[src/rtl/jtag_master_pkg.sv]
// Shared types for the JTAG master.
//   cmd_type_e : command encoding on cmd_type (3 is reserved and behaves as TAP_RESET)
//   state_e    : scan sequencer states
//   head_t     : TMS preamble walked before the shift phase (or the whole TAP_RESET)
package jtag_master_pkg;

  localparam int MAX_LEN_DEFAULT = 64;

  typedef enum logic [1:0] {
    CMD_TAP_RESET = 2'd0,
    CMD_IR_SCAN   = 2'd1,
    CMD_DR_SCAN   = 2'd2,
    CMD_RESERVED  = 2'd3
  } cmd_type_e;

  typedef enum logic [2:0] {
    ST_IDLE  = 3'd0,
    ST_HEAD  = 3'd1,
    ST_SHIFT = 3'd2,
    ST_TAIL  = 3'd3,
    ST_RESP  = 3'd4
  } state_e;

  // tms holds the preamble LSB first; last is the index of its final TCK.
  typedef struct packed {
    logic [5:0] tms;
    logic [2:0] last;
    logic       to_shift;
  } head_t;

  function automatic head_t head_seq(input cmd_type_e t);
    head_t h;
    case (t)
      CMD_IR_SCAN: h = '{tms: 6'b000011, last: 3'd3, to_shift: 1'b1}; // 1,1,0,0
      CMD_DR_SCAN: h = '{tms: 6'b000001, last: 3'd2, to_shift: 1'b1}; // 1,0,0
      default:     h = '{tms: 6'b011111, last: 3'd5, to_shift: 1'b0}; // 1,1,1,1,1,0
    endcase
    return h;
  endfunction

endpackage

[src/rtl/jtag_if.sv]
// JTAG pin bundle. The master drives trst_n/tck/tms/tdi and samples tdo.
interface jtag_if;
  logic trst_n;
  logic tck;
  logic tms;
  logic tdi;
  logic tdo;

  modport master (output trst_n, tck, tms, tdi, input tdo);
  modport target (input trst_n, tck, tms, tdi, output tdo);
endinterface

[src/rtl/jtag_tck_gen.sv]
// TCK generator: while en is high, tck is low CLK_DIV clk cycles then high
// CLK_DIV clk cycles. rise_stb/fall_stb flag the clk edge on which tck
// toggles, so the sequencer can act on exactly that edge.
//   clk, rst  : clock, async active-high reset
//   en        : run; when low tck is parked low and the divider restarts
//   tck       : divided clock
//   rise_stb  : tck rises on this clk edge
//   fall_stb  : tck falls on this clk edge
module jtag_tck_gen #(
  parameter int unsigned CLK_DIV = 2
) (
  input  logic clk,
  input  logic rst,
  input  logic en,
  output logic tck,
  output logic rise_stb,
  output logic fall_stb
);

  logic [7:0] div_q;
  logic       tck_q;
  logic       wrap;

  assign wrap     = en && (div_q == 8'(CLK_DIV - 1));
  assign rise_stb = wrap && !tck_q;
  assign fall_stb = wrap && tck_q;
  assign tck      = tck_q;

  // NOTE: asynchronous reset so tck drops the instant rst rises; state uses <= only.
  always_ff @(posedge clk or posedge rst) begin
    if (rst) begin
      div_q <= '0;
      tck_q <= 1'b0;
    end else if (!en) begin
      div_q <= '0;
      tck_q <= 1'b0;
    end else if (wrap) begin
      div_q <= '0;
      tck_q <= !tck_q;
    end else begin
      div_q <= div_q + 8'd1;
    end
  end

endmodule

[src/rtl/jtag_master.sv]
// Command-driven JTAG scan master.
//   clk, rst           : clock, async active-high reset
//   cmd_valid/ready    : command handshake; ready only in IDLE
//   cmd_type           : TAP_RESET / IR_SCAN / DR_SCAN (3 = TAP_RESET)
//   cmd_len            : shift length minus one
//   cmd_data           : TDI bits, LSB shifted first
//   rsp_valid/ready    : result handshake; result held until consumed
//   rsp_data           : captured TDO bits, bit i = i-th sampled bit
//   jtag               : JTAG pins (master side)
module jtag_master
  import jtag_master_pkg::*;
#(
  parameter int unsigned CLK_DIV = 2,
  parameter int unsigned MAX_LEN = MAX_LEN_DEFAULT
) (
  input  logic               clk,
  input  logic               rst,
  input  logic               cmd_valid,
  output logic               cmd_ready,
  input  logic [1:0]         cmd_type,
  input  logic [5:0]         cmd_len,
  input  logic [MAX_LEN-1:0] cmd_data,
  output logic               rsp_valid,
  input  logic               rsp_ready,
  output logic [MAX_LEN-1:0] rsp_data,
  jtag_if.master             jtag
);

  localparam int IDX_W = $clog2(MAX_LEN);

  state_e             state_q, state_d;
  logic [6:0]         cnt_q, cnt_d;      // TCK index within the current phase
  logic               tms_q, tms_d;
  logic               tdi_q, tdi_d;
  logic               trst_n_q;
  logic [MAX_LEN-1:0] data_q, data_d;    // remaining TDI bits, shifted right
  logic [MAX_LEN-1:0] cap_q, cap_d;      // captured TDO bits
  logic [5:0]         len_q, len_d;
  head_t              head_q, head_d;

  logic tck_w, rise_stb, fall_stb, tck_en;

  assign tck_en = (state_q == ST_HEAD) || (state_q == ST_SHIFT) || (state_q == ST_TAIL);

  jtag_tck_gen #(.CLK_DIV(CLK_DIV)) u_tck_gen (
    .clk      (clk),
    .rst      (rst),
    .en       (tck_en),
    .tck      (tck_w),
    .rise_stb (rise_stb),
    .fall_stb (fall_stb)
  );

  assign jtag.tck    = tck_w;
  assign jtag.tms    = tms_q;
  assign jtag.tdi    = tdi_q;
  assign jtag.trst_n = trst_n_q;

  // trst_n_q doubles as "out of reset for at least one clk".
  assign cmd_ready = (state_q == ST_IDLE) && trst_n_q;
  assign rsp_valid = (state_q == ST_RESP);
  assign rsp_data  = cap_q;

  // NOTE: every next-state variable takes its hold value first, so no path infers a latch.
  always_comb begin
    state_d = state_q;
    cnt_d   = cnt_q;
    tms_d   = tms_q;
    tdi_d   = tdi_q;
    data_d  = data_q;
    cap_d   = cap_q;
    len_d   = len_q;
    head_d  = head_q;

    case (state_q)
      ST_IDLE: begin
        if (cmd_valid && cmd_ready) begin
          head_d  = head_seq(cmd_type_e'(cmd_type));
          state_d = ST_HEAD;
          cnt_d   = '0;
          tms_d   = head_d.tms[0];
          tdi_d   = 1'b0;
          data_d  = cmd_data;
          len_d   = cmd_len;
          cap_d   = '0;
        end
      end

      ST_HEAD: begin
        if (fall_stb) begin
          if (cnt_q[2:0] == head_q.last) begin
            cnt_d = '0;
            if (head_q.to_shift) begin
              state_d = ST_SHIFT;
              tms_d   = (len_q == 6'd0);     // single-bit scan exits on its only bit
              tdi_d   = data_q[0];
            end else begin
              state_d = ST_RESP;
            end
          end else begin
            cnt_d = cnt_q + 7'd1;
            tms_d = head_q.tms[cnt_q[2:0] + 3'd1];
          end
        end
      end

      ST_SHIFT: begin
        if (rise_stb) cap_d[cnt_q[IDX_W-1:0]] = jtag.tdo;
        if (fall_stb) begin
          if (cnt_q == {1'b0, len_q}) begin
            state_d = ST_TAIL;
            cnt_d   = '0;
            tms_d   = 1'b1;
            tdi_d   = 1'b0;
          end else begin
            cnt_d  = cnt_q + 7'd1;
            data_d = data_q >> 1;
            tdi_d  = data_q[1];
            tms_d  = ((cnt_q + 7'd1) == {1'b0, len_q});
          end
        end
      end

      ST_TAIL: begin
        // Exit1 -> Update (tms=1) -> Run-Test/Idle (tms=0)
        if (fall_stb) begin
          if (cnt_q[0]) begin
            state_d = ST_RESP;
          end else begin
            cnt_d = cnt_q + 7'd1;
            tms_d = 1'b0;
          end
        end
      end

      ST_RESP: begin
        if (rsp_ready) state_d = ST_IDLE;
      end

      default: state_d = ST_IDLE;
    endcase
  end

  always_ff @(posedge clk or posedge rst) begin
    if (rst) begin
      state_q  <= ST_IDLE;
      cnt_q    <= '0;
      tms_q    <= 1'b1;
      tdi_q    <= 1'b0;
      trst_n_q <= 1'b0;
      data_q   <= '0;
      cap_q    <= '0;
      len_q    <= '0;
      head_q   <= '0;
    end else begin
      state_q  <= state_d;
      cnt_q    <= cnt_d;
      tms_q    <= tms_d;
      tdi_q    <= tdi_d;
      trst_n_q <= 1'b1;
      data_q   <= data_d;
      cap_q    <= cap_d;
      len_q    <= len_d;
      head_q   <= head_d;
    end
  end

endmodule

[src/flat_wrapper.sv]
// flat-port wrapper written by rule: the top's interface ports become plain ports
module jtag_master_flat import jtag_master_pkg::*;
#(
  parameter int unsigned CLK_DIV = 2,
  parameter int unsigned MAX_LEN = MAX_LEN_DEFAULT
)
  (clk, rst, cmd_valid, cmd_ready, cmd_type, cmd_len, cmd_data, rsp_valid, rsp_ready, rsp_data, jtag_trst_n, jtag_tck, jtag_tms, jtag_tdi, jtag_tdo);
  jtag_if jtag_i ();
  input  logic clk;
  input  logic rst;
  input  logic cmd_valid;
  output logic cmd_ready;
  input  logic [1:0] cmd_type;
  input  logic [5:0] cmd_len;
  input  logic [MAX_LEN-1:0] cmd_data;
  output logic rsp_valid;
  input  logic rsp_ready;
  output logic [MAX_LEN-1:0] rsp_data;
  output wire logic [$bits(jtag_i.trst_n)-1:0] jtag_trst_n;
  output wire logic [$bits(jtag_i.tck)-1:0] jtag_tck;
  output wire logic [$bits(jtag_i.tms)-1:0] jtag_tms;
  output wire logic [$bits(jtag_i.tdi)-1:0] jtag_tdi;
  input wire logic [$bits(jtag_i.tdo)-1:0] jtag_tdo;
  assign jtag_trst_n = jtag_i.trst_n;
  assign jtag_tck = jtag_i.tck;
  assign jtag_tms = jtag_i.tms;
  assign jtag_tdi = jtag_i.tdi;
  assign jtag_i.tdo = jtag_tdo;
  jtag_master #(.CLK_DIV(CLK_DIV), .MAX_LEN(MAX_LEN)) u_core (.clk(clk), .rst(rst), .cmd_valid(cmd_valid), .cmd_ready(cmd_ready), .cmd_type(cmd_type), .cmd_len(cmd_len), .cmd_data(cmd_data), .rsp_valid(rsp_valid), .rsp_ready(rsp_ready), .rsp_data(rsp_data), .jtag(jtag_i));
endmodule
[config.mk]
export PLATFORM = ihp-sg13g2
export DESIGN_NAME = jtag_master_flat
export DESIGN_NICKNAME = d
export VERILOG_FILES = /design/src/rtl/jtag_master_pkg.sv /design/src/rtl/jtag_if.sv /design/src/rtl/jtag_tck_gen.sv /design/src/rtl/jtag_master.sv /design/src/flat_wrapper.sv
export SDC_FILE = /design/constraint.sdc
export NUM_CORES = 1
export LEC_CHECK = 0
export ABC_CLOCK_PERIOD_IN_PS = 5300
export BUFFER_PORTS_ARGS = -buffer_cell sg13g2_buf_2
export CAP_MARGIN = 20
export CORE_ASPECT_RATIO = 2
export CORE_MARGIN = 20
export CORE_UTILIZATION = 31
export CTS_CLUSTER_SIZE = 5
export DETAILED_ROUTE_END_ITERATION = 10
export PLACE_DENSITY = 0.56
export SYNTH_ARGS = -nofsm -noshare
export SYNTH_HDL_FRONTEND = slang
export SYNTH_SLANG_ARGS = --single-unit
[constraint.sdc]
create_clock -name clk -period 5.3 [get_ports clk]
set_clock_uncertainty 0.2 [all_clocks]
set_input_delay 0.795 -clock clk [delete_from_list [all_inputs] [get_ports clk]]
set_output_delay 0.795 -clock clk [all_outputs]
set_load 0.005 [all_outputs]
==> results of run 1 <==
## stage by stage
step	cells	setup slack, ps	cell area, um2
final	982	2630	18300
after global placement	933	2350	16000
after CTS	982	2550	18300
after global routing	982	2390	18300
after detailed placement	933	2340	16000
after floorplan	759	1370	14700
## area by class of cell
class,instances,share of cell area
Tie cell,1,0.000398
Inverter,15,0.00447
Timing Repair Buffer,233,0.107
Sequential cell,160,0.429
Clock buffer,49,0.122
Multi-Input combinational cell,524,0.337
## worst max-delay path by stage
| stage | slack (ps) | from | end | cells after the start |
|---|---|---|---|---|
| floorplan | 1370 | rst | u_core.cnt_q[0]$_DFFE_PP0P_ | 1 |
| finish | 2630 | u_core.state_q[0]$_DFFE_PP0P_ | u_core.data_q[10]$_DFFE_PP0P_ | 11 |
| detailed placement | 2340 | cmd_valid | u_core.data_q[10]$_DFFE_PP0P_ | 10 |
| CTS | 2550 | u_core.state_q[0]$_DFFE_PP0P_ | u_core.data_q[14]$_DFFE_PP0P_ | 11 |
| global route | 2390 | u_core.state_q[0]$_DFFE_PP0P_ | u_core.data_q[14]$_DFFE_PP0P_ | 11 |
| global placement | 2350 | cmd_valid | u_core.data_q[11]$_DFFE_PP0P_ | 10 |
## registers in the layout, indices dropped and copies added, names as in the netlist
name	cells
u_core.jtag.trst_n	1
u_core.rsp_data	64
u_core.jtag.tdi	1
u_core.u_tck_gen.div_q	8
u_core.len_q	6
u_core.cnt_q	7
u_core.data_q	64
u_core.u_tck_gen.tck	1
u_core.state_q	3
u_core.head_q	4
u_core.jtag.tms	1
## synth_stat cells, types with 2 or more instances
master,instances,area (um2)
nor3_2,3,49.0
buf_2,15,136
a22oi_1,2,21.7
a21oi_1,83,753
and3_1,4,50.8
xor2_1,10,145
nand2_2,8,87.1
a21o_1,2,25.4
or2_1,5,45.4
xnor2_1,9,131
dfrbpq_1,160,7840
nand2_1,28,203
nor2_1,33,240
o21ai_1,145,1320
inv_1,15,81.6
nand3_1,8,72.6
mux2_1,136,2470
a21oi_2,3,43.5
buf_8,2,47.2
nand2b_1,8,72.6
buf_1,32,232
and2_1,5,45.4
nor4_1,3,32.7
nor2b_1,10,90.7
nor4_2,3,65.3
buf_4,9,131
nand4_1,3,32.7
nor3_1,6,54.4
and4_1,3,43.5
## cell families (layout without fill, tap and decap cells)
kind of cell | Yosys count | after routing | synth area share
simple gates | 132 | 132 | 0.0825
buf+inv | 74 | 297 | 0.0459
mux | 136 | 136 | 0.168
xor+xnor | 19 | 19 | 0.0188
flops | 160 | 160 | 0.535
compound gates | 237 | 237 | 0.149
other cells | 1 | 1 | 0.000495
## critical path: stages, from the launching register on
cell      delay, ps
dfrbpq_1        220
buf_1           170
or2_1           220
buf_1           170
a21oi_1          80
a21oi_2         190
buf_1           160
buf_1           190
buf_1           240
buf_1           250
buf_1           250
mux2_1          210
## metal layers
| metal | track usage | routed length (um) | vias up |
|---|---|---|---|
| Metal5 | 0 | 34 | - |
| Metal1 | - | - | 3276 |
| Metal2 | 0.182 | 19000 | 3061 |
| Metal3 | 0.0988 | 13900 | 192 |
| Metal4 | 0.00135 | 1330 | 2 |
## power groups by stage
stage	registers [W]	clock network, W	logic [W]
final	0.00224	0.00182	0.00116
after global routing	0.00227	0.00190	0.00128
after CTS	0.00225	0.00184	0.00117
after detailed placement	0.00226	0	0.00115
after global placement	0.00225	0	0.00115
after floorplan	0.00221	0	0.000930
## cells in the final DEF, fill, tap and decap left out, types with 4 or more instances in the layout
master / count
a21oi_1: 83
xnor2_1: 9
buf_2: 148
and3_1: 4
o21ai_1: 145
xor2_1: 10
or2_1: 5
mux2_1: 136
nand2_1: 28
inv_1: 15
and2_1: 5
buf_1: 85
nor2_1: 33
nand3_1: 8
nand2_2: 8
nor3_1: 6
buf_16: 49
nor2b_1: 10
dfrbpq_1: 160
nand2b_1: 8
==> impl_metrics.json, run 1 <==
{
  "outcome": "finished, violations left",
  "failed_checks": "max-fanout violations",
  "combinationalPowerShare": 0.223,
  "core_area_um2": 46400,
  "setup_viol": 0,
  "required_ps": 5270,
  "num_tap_cells": 0,
  "cts.sinks": 160,
  "wl_per_cell_um": 34.9,
  "r2r_cells": 11,
  "drc": 0,
  "cts_tree": "built",
  "drv_cap": 0,
  "numCtsBuffers": 49,
  "hpwl_um": 26700,
  "hold_start": "u_core.rsp_data[13]$_DFFE_PP0P_",
  "nNetsFinal": 1061,
  "die_area_um2": 67300,
  "synth_seq_cells": 160,
  "worst_setup_path_start_kind": "register",
  "h-tree-depth": 5,
  "slew_headroom": 0.822,
  "p_sw_w": 0.00123,
  "r2r_end": "u_core.data_q[10]$_DFFE_PP0P_",
  "synth_nets": 836,
  "grt_antenna_before_repair": 0,
  "crit_type": "reg2reg",
  "internal_power_w": 0.00399,
  "area_growth_pct": 24.5,
  "fmax_mhz": 375,
  "cellPowerDensity_nw_per_um2": 286,
  "holdBufCountCts": 0,
  "nFillCells": 2853,
  "grt_pass1_wl_um": 50900,
  "clkLatencyLatePin_ps": 290,
  "ant_nets": 0,
  "track_usage": 0.0685,
  "final_layout_size_suffix_gt1_frac": 0.220,
  "cp.arrival_ps": 2640,
  "first_pass_iters": 5,
  "critPathMaxFanout": 8,
  "gp_congestion": 0.521,
  "finalWirelength_um": 34300,
  "initial_core_util": 0.316,
  "switching_share": 0.236,
  "r2r_start": "u_core.state_q[0]$_DFFE_PP0P_",
  "die_y_um": 348,
  "post-route-util": 0.393,
  "clk_pin_slew_worst_paths_ps": 20,
  "crit_path_end_kind": "register",
  "yosysSeqAreaShare": 0.535,
  "r2r_slack_ps": 2630,
  "whs_ps": 89.1,
  "tns_ps": 0,
  "min_period_ps": 2670,
  "portBuffers": 146,
  "io_pins": 147,
  "multiInputGateArea_um2": 6140,
  "finalCritPeriodShare": 0.503,
  "clkPwrFrac": 0.348,
  "dr_total_vias": 6531,
  "drt_iter0_markers": 458,
  "post_cts.repair.setup_buffers": 0,
  "ctsResizeCount": 0,
  "syn_area_um2": 14700,
  "slew_violations": 0,
  "hold_viol": 0,
  "p_leak_nw": 1900,
  "synthCells": 759,
  "antenna_cells": 0,
  "regArea_um2": 7840,
  "cts_root_buffer": "buf_16",
  "die-width_um": 194,
  "finalPower_w": 0.00522,
  "worst_pin_slew_ps": 447,
  "rsz0062_at_grt": "false",
  "whs_path_depth": 2,
  "via_per_inst": 6.65,
  "cts_buffer_depth": 3,
  "yosysWarnings": 1,
  "hold_class": "reg2reg",
  "synthFlopType": "dfrbpq_1",
  "peakVddDrop_uv": 2230,
  "synth.avg_cell_area_um2": 19.3,
  "holdPathEnd": "u_core.rsp_data[13]$_DFFE_PP0P_",
  "ys_types": 35,
  "rows": 80,
  "globalRouteOverflowTotal": 0,
  "drv_fanout": 1,
  "grt_pass1_vias": 6731,
  "grt_max_degree": 17,
  "power_frac_seq": 0.429
}
No activity file was read; power rests on OpenSTA's default activity.
==> run 2, diff against run 1 <==
ABC_AREA = 1   (was default)
ABC_CLOCK_PERIOD_IN_PS = 2500   (was 5300)
clock period = 2.5 ns   (was 5.3 ns; I/O delays follow)
==> run 2 against run 1 <==
Against the previous run: the flow still finishes with violations (max-fanout violations); critical path depth is the same; wire length decreased by 2.6%; critical endpoint is now u_core.rsp_data[8]$_DFFE_PP0P_; via count up 14%; power up 110%.
==> impl_metrics.json, run 2 <==
{
  "holdBufCountCts": 0,
  "hold_class": "in2reg",
  "slew_violations": 0,
  "via_per_inst": 5.62,
  "yosysSeqAreaShare": 0.509,
  "critPathLaunch": "u_core.state_q[0]$_DFFE_PP0P_",
  "grt_max_degree": 17,
  "synth_nets": 1156,
  "portBuffers": 146,
  "finalWirelength_um": 33400,
  "nNetsFinal": 1406,
  "min_period_ps": 2110,
  "outcome": "finished, violations left",
  "yosysTopAreaCell": "dfrbpq_1",
  "synth_area_leaders": "dfrbpq_1 51%, o21ai_1 14%, nand2_1 9.0%, nor2_1 6.4%, inv_1 5.0%",
  "area_growth_pct": 24.4,
  "ys_types": 27,
  "antenna_cells": 0,
  "required_ps": 2470,
  "synth.avg_cell_area_um2": 14.3,
  "cellPowerDensity_nw_per_um2": 583,
  "cp.arrival_ps": 2070,
  "r2r_start": "u_core.state_q[0]$_DFFE_PP0P_",
  "failed_checks": "max-fanout violations",
  "synth_seq_cells": 160,
  "hold_start": "cmd_len[0]",
  "h-tree-depth": 5,
  "synthTopCellsByCount": "230 x o21ai_1, 191 x nand2_1, 160 x dfrbpq_1, 142 x inv_1, 136 x nor2_1",
  "die_area_um2": 70200,
  "worst_pin_slew_ps": 363,
  "cts_buffer_depth": 3,
  "r2r_cells": 11,
  "tns_ps": 0,
  "gp_congestion": 0.525,
  "cts_root_buffer": "buf_16",
  "grt_pass1_vias": 7557,
  "p_leak_nw": 1950,
  "setup_viol": 0,
  "ctsResizeCount": 0,
  "first_pass_iters": 4,
  "yosysWarnings": 1,
  "crit_path_end_kind": "register",
  "die-width_um": 198,
  "synth.most_common_cell": "o21ai_1",
  "critPathMaxFanout": 8,
  "wl_per_cell_um": 25.1,
  "post_cts.repair.setup_buffers": 0,
  "track_usage": 0.0646,
  "design_area_um2": 19200,
  "rsz0062_at_grt": "false",
  "grt_pass1_wl_um": 51100,
  "crit_type": "reg2reg",
  "whs_path_depth": 2,
  "clkLatencyLatePin_ps": 290,
  "final_layout_size_suffix_gt1_frac": 0.165,
  "dr_total_vias": 7455,
  "drt_iter0_markers": 277,
  "rows": 82,
  "numCtsBuffers": 49,
  "drv_fanout": 1,
  "globalRouteOverflowTotal": 0,
  "peakVddDrop_uv": 5860,
  "post_dp_cell_area_um2": 16900,
  "synthFlopType": "dfrbpq_1",
  "hpwl_um": 26500,
  "worst_setup_path_start_kind": "register",
  "drv_cap": 0,
  "finalCritPeriodShare": 0.842,
  "synthCells": 1079,
  "die_y_um": 355,
  "num_tap_cells": 0,
  "cts_tree": "built",
  "fmax_mhz": 475,
  "grt_antenna_before_repair": 0,
  "final_common_cell": "o21ai_1",
  "synth_top_area_share": 0.509,
  "cts.sinks": 160,
  "io_pins": 147,
  "ant_nets": 0,
  "initial_core_util": 0.317,
  "drc": 0,
  "clk_pin_slew_worst_paths_ps": 20,
  "hold_viol": 0,
  "syn_area_um2": 15400,
  "final_cell_mix": "230 x o21ai_1, 191 x nand2_1, 160 x dfrbpq_1",
  "slew_headroom": 0.855,
  "core_area_um2": 48700
}
## run 2: path summary, 6_finish.rpt
kind | to | slack [ps]
worst min register to register | u_core.rsp_data[56]$_DFFE_PP0P_ | 80
max in group asynchronous | u_core.rsp_data[23]$_DFFE_PP0P_ | 1310
worst max register to register | u_core.rsp_data[8]$_DFFE_PP0P_ | 390
min in group asynchronous | u_core.rsp_data[57]$_DFFE_PP0P_ | 190
worst min-delay path | u_core.len_q[0]$_DFFE_PP0P_ | 70
worst max-delay path | u_core.rsp_data[8]$_DFFE_PP0P_ | 390
## run 2: kinds of logic after synthesis
logic type / after synthesis / share of synthesized area
flops: 160 / 0.509
buf+inv: 204 / 0.0965
simple gates: 422 / 0.212
other cells: 1 / 0.000471
xor+xnor: 16 / 0.0151
compound gates: 270 / 0.160
mux: 6 / 0.00707
## run 2: where the power goes
part           total (W)  internal [W]  switching, W
combinational    0.00264      0.000937       0.00171
sequential       0.00467       0.00442      0.000257
clock            0.00385       0.00283       0.00101
## run 2: metrics by stage
stage          worst slack [ps]  power, W  instances   util  hold WS [ps]
2_1_floorplan               329   0.00666       1079      -          65.6
3_3_place_gp                477   0.00731       1276  0.348          76.6
3_5_place_dp                451   0.00734       1278  0.348          80.4
4_1_cts                     426    0.0112       1327  0.394          34.0
5_1_grt                     238    0.0118       1327  0.394          36.2
6_report                    395    0.0112       1327  0.394          74.0
## run 2: routing by layer
metal	track usage	wire length [um]	up-vias
Metal1	-	-	4050
Metal2	0.164	17800	3277
Metal3	0.0972	14200	125
Metal4	0.00506	1380	3
Metal5	0	14	-
## run 2: cell type report
cell class                      count  area [um2]
Multi-Input combinational cell    714        6070
Clock buffer                       49        2220
Inverter                          144         800
Fill cell                        3106       29500
Tie cell                            1        7.26
Sequential cell                   160        7840
Timing Repair Buffer              259        2220
## run 2: worst max-delay path, stage by stage, from the launching register on
cell and delay (ps):
dfrbpq_1 220, nor2_2 80, nand2_1 70, buf_1 200, buf_1 210, buf_1 210, buf_1 190, buf_1 200
buf_1 210, o21ai_1 100, nand2_1 40, o21ai_1 50
==> run 3, diff against run 2 <==
ABC_CLOCK_PERIOD_IN_PS = 2150   (was 2500)
clock period = 2.15 ns   (was 2.5 ns; I/O delays follow)
==> run 3 against run 2 <==
Against the previous run: the run still ends with max-fanout violations unresolved; register-to-register slack got worse by 110 ps; via count rose by 0.91%; cell count rose by 1.1%; clock power rose by 16%; sequential share of layout area fell by 0.22 points; largest cell class unchanged.
==> impl_metrics.json, run 3 (synthesis results as in run 2) <==
{
  "r2r_start": "u_core.cnt_q[3]$_DFFE_PP0P_",
  "grt_pass1_vias": 7834,
  "slew_headroom": 0.859,
  "drt_iter0_markers": 268,
  "dr_total_vias": 7523,
  "nFillCells": 3149,
  "die_y_um": 355,
  "cts_root_buffer": "buf_16",
  "fin_cells": 1341,
  "worst_pin_slew_ps": 353,
  "final_cell_mix": "230 x o21ai_1, 191 x nand2_1, 160 x dfrbpq_1",
  "whs_path_depth": 3,
  "cts_buffer_depth": 3,
  "tns_ps": 0,
  "grt_antenna_before_repair": 0,
  "clkLatencyLatePin_ps": 290,
  "finalWirelength_um": 34200,
  "crit_chain": "xnor2_1 > nand2b_1 > nor2_1 > inv_1 > nor3_1 > nor2_1 > nand2_1 > buf_8 > buf_1 > buf_1 > nand2_1 > o21ai_1",
  "h-tree-depth": 5,
  "area_growth_pct": 25.0,
  "r2r_slack_ps": 280,
  "portBuffers": 146,
  "track_usage": 0.0664,
  "required_ps": 2100,
  "grt_pass1_wl_um": 52800,
  "via_per_inst": 5.61,
  "drv_cap": 0,
  "hold_start": "cmd_data[63]",
  "hold_class": "in2reg",
  "gp_congestion": 0.521,
  "dp.cells": 1287,
  "ant_nets": 0,
  "peakVddDrop_uv": 6420,
  "clk_pin_slew_worst_paths_ps": 20,
  "wl_metal2_um": 18700,
  "first_pass_iters": 4,
  "r2r_end": "u_core.data_q[63]$_DFFE_PP0P_",
  "wl_per_cell_um": 25.5,
  "slowest_delay_ps": 250,
  "wl_metal4_um": 914,
  "drv_fanout": 1,
  "grt_max_degree": 17,
  "cts.sinks": 160,
  "crit_type": "reg2reg",
  "numCtsBuffers": 49,
  "final_layout_size_suffix_gt1_frac": 0.160,
  "worst_setup_path_start_kind": "register",
  "cp_slowest_cell": "dfrbpq_1",
  "cp.arrival_ps": 1820,
  "rsz0062_at_grt": "false",
  "finalCritPeriodShare": 0.868,
  "holdPathEnd": "u_core.data_q[63]$_DFFE_PP0P_",
  "core_area_um2": 48700,
  "fmax_mhz": 536,
  "num_tap_cells": 0,
  "hold_viol": 0,
  "drc": 0,
  "die_area_um2": 70200,
  "failed_checks": "max-fanout violations",
  "crit_path_end_kind": "register",
  "final_common_cell": "o21ai_1",
  "die-width_um": 198,
  "setup_viol": 0,
  "nNetsFinal": 1420,
  "io_pins": 147,
  "outcome": "finished, violations left",
  "hpwl_um": 27000,
  "antenna_cells": 0,
  "slew_violations": 0,
  "p_leak_nw": 1940,
  "ctsResizeCount": 0,
  "cts_tree": "built",
  "globalRouteOverflowTotal": 0,
  "critPathMaxFanout": 8,
  "initial_core_util": 0.317,
  "cellPowerDensity_nw_per_um2": 675,
  "rows": 82,
  "wl_metal3_um": 14600,
  "min_period_ps": 1870,
  "r2r_cells": 12
}
-- run 3: worst max path at each step --
stage                                start                             to  slack [ps]  cells past startpoint
3_5_place_dp   u_core.cnt_q[3]$_DFFE_PP0P_  u_core.data_q[26]$_DFFE_PP0P_         300                     12
4_1_cts        u_core.cnt_q[3]$_DFFE_PP0P_  u_core.data_q[63]$_DFFE_PP0P_         270                     12
6_report       u_core.cnt_q[3]$_DFFE_PP0P_  u_core.data_q[63]$_DFFE_PP0P_         280                     12
3_3_place_gp   u_core.cnt_q[3]$_DFFE_PP0P_  u_core.data_q[12]$_DFFE_PP0P_         270                     12
5_1_grt        u_core.cnt_q[3]$_DFFE_PP0P_  u_core.data_q[16]$_DFFE_PP0P_          80                     12
2_1_floorplan                          rst    u_core.cnt_q[0]$_DFFE_PP0P_          30                      1
-- run 3: cell type report --
class / count / area [um2] / area share
Inverter: 144 / 800 / 0.0416
Tie cell: 1 / 7.26 / 0.000377
Sequential cell: 160 / 7840 / 0.407
Timing Repair Buffer: 273 / 2320 / 0.121
Multi-Input combinational cell: 714 / 6070 / 0.315
Clock buffer: 49 / 2220 / 0.115
-- run 3: repair_timing --
action                    4_1_cts  5_1_grt
hold buffers                    5        0
hold endpoints to repair        5        0
setup buffers                   0        0
-- run 3: metrics by stage --
step                worst slack, ps  utilization  hold slack [ps]  instance area [um2]  power, W
floorplan                      31.9            -             65.6                15400   0.00774
finish                          283        0.396             26.8                19300    0.0130
CTS                             265        0.396             9.03                19300    0.0131
detailed placement              299        0.348             79.9                17000   0.00855
global route                   78.0        0.396             8.64                19300    0.0137
global placement                270        0.348             77.6                17000   0.00851
-- run 3: layer usage --
metal   share of wire  track usage  up-vias
Metal1              -            -     4098
Metal2           0.55        0.171     3317
Metal3           0.43       0.0990      108
Metal5              0            0        -
Metal4          0.027      0.00300        0
-- run 3: power breakdown --
| group | internal [W] | switching, W | total, W |
|---|---|---|---|
| Sequential | 0.00514 | 0.000315 | 0.00545 |
| Clock | 0.00330 | 0.00117 | 0.00447 |
| Combinational | 0.00108 | 0.00201 | 0.00308 |
| Total | 0.00951 | 0.00349 | 0.0130 |
-- run 3: critical path: cells and delay by family (launching register included) --
| kind | cells | cell delay [ps] |
|---|---|---|
| and+or+nand+nor | 6 | 570 |
| buffers and inverters | 4 | 490 |
| DFF | 1 | 250 |
| xor gates and xnor gates | 1 | 150 |
| AOI/OAI and AO/OA | 1 | 40 |
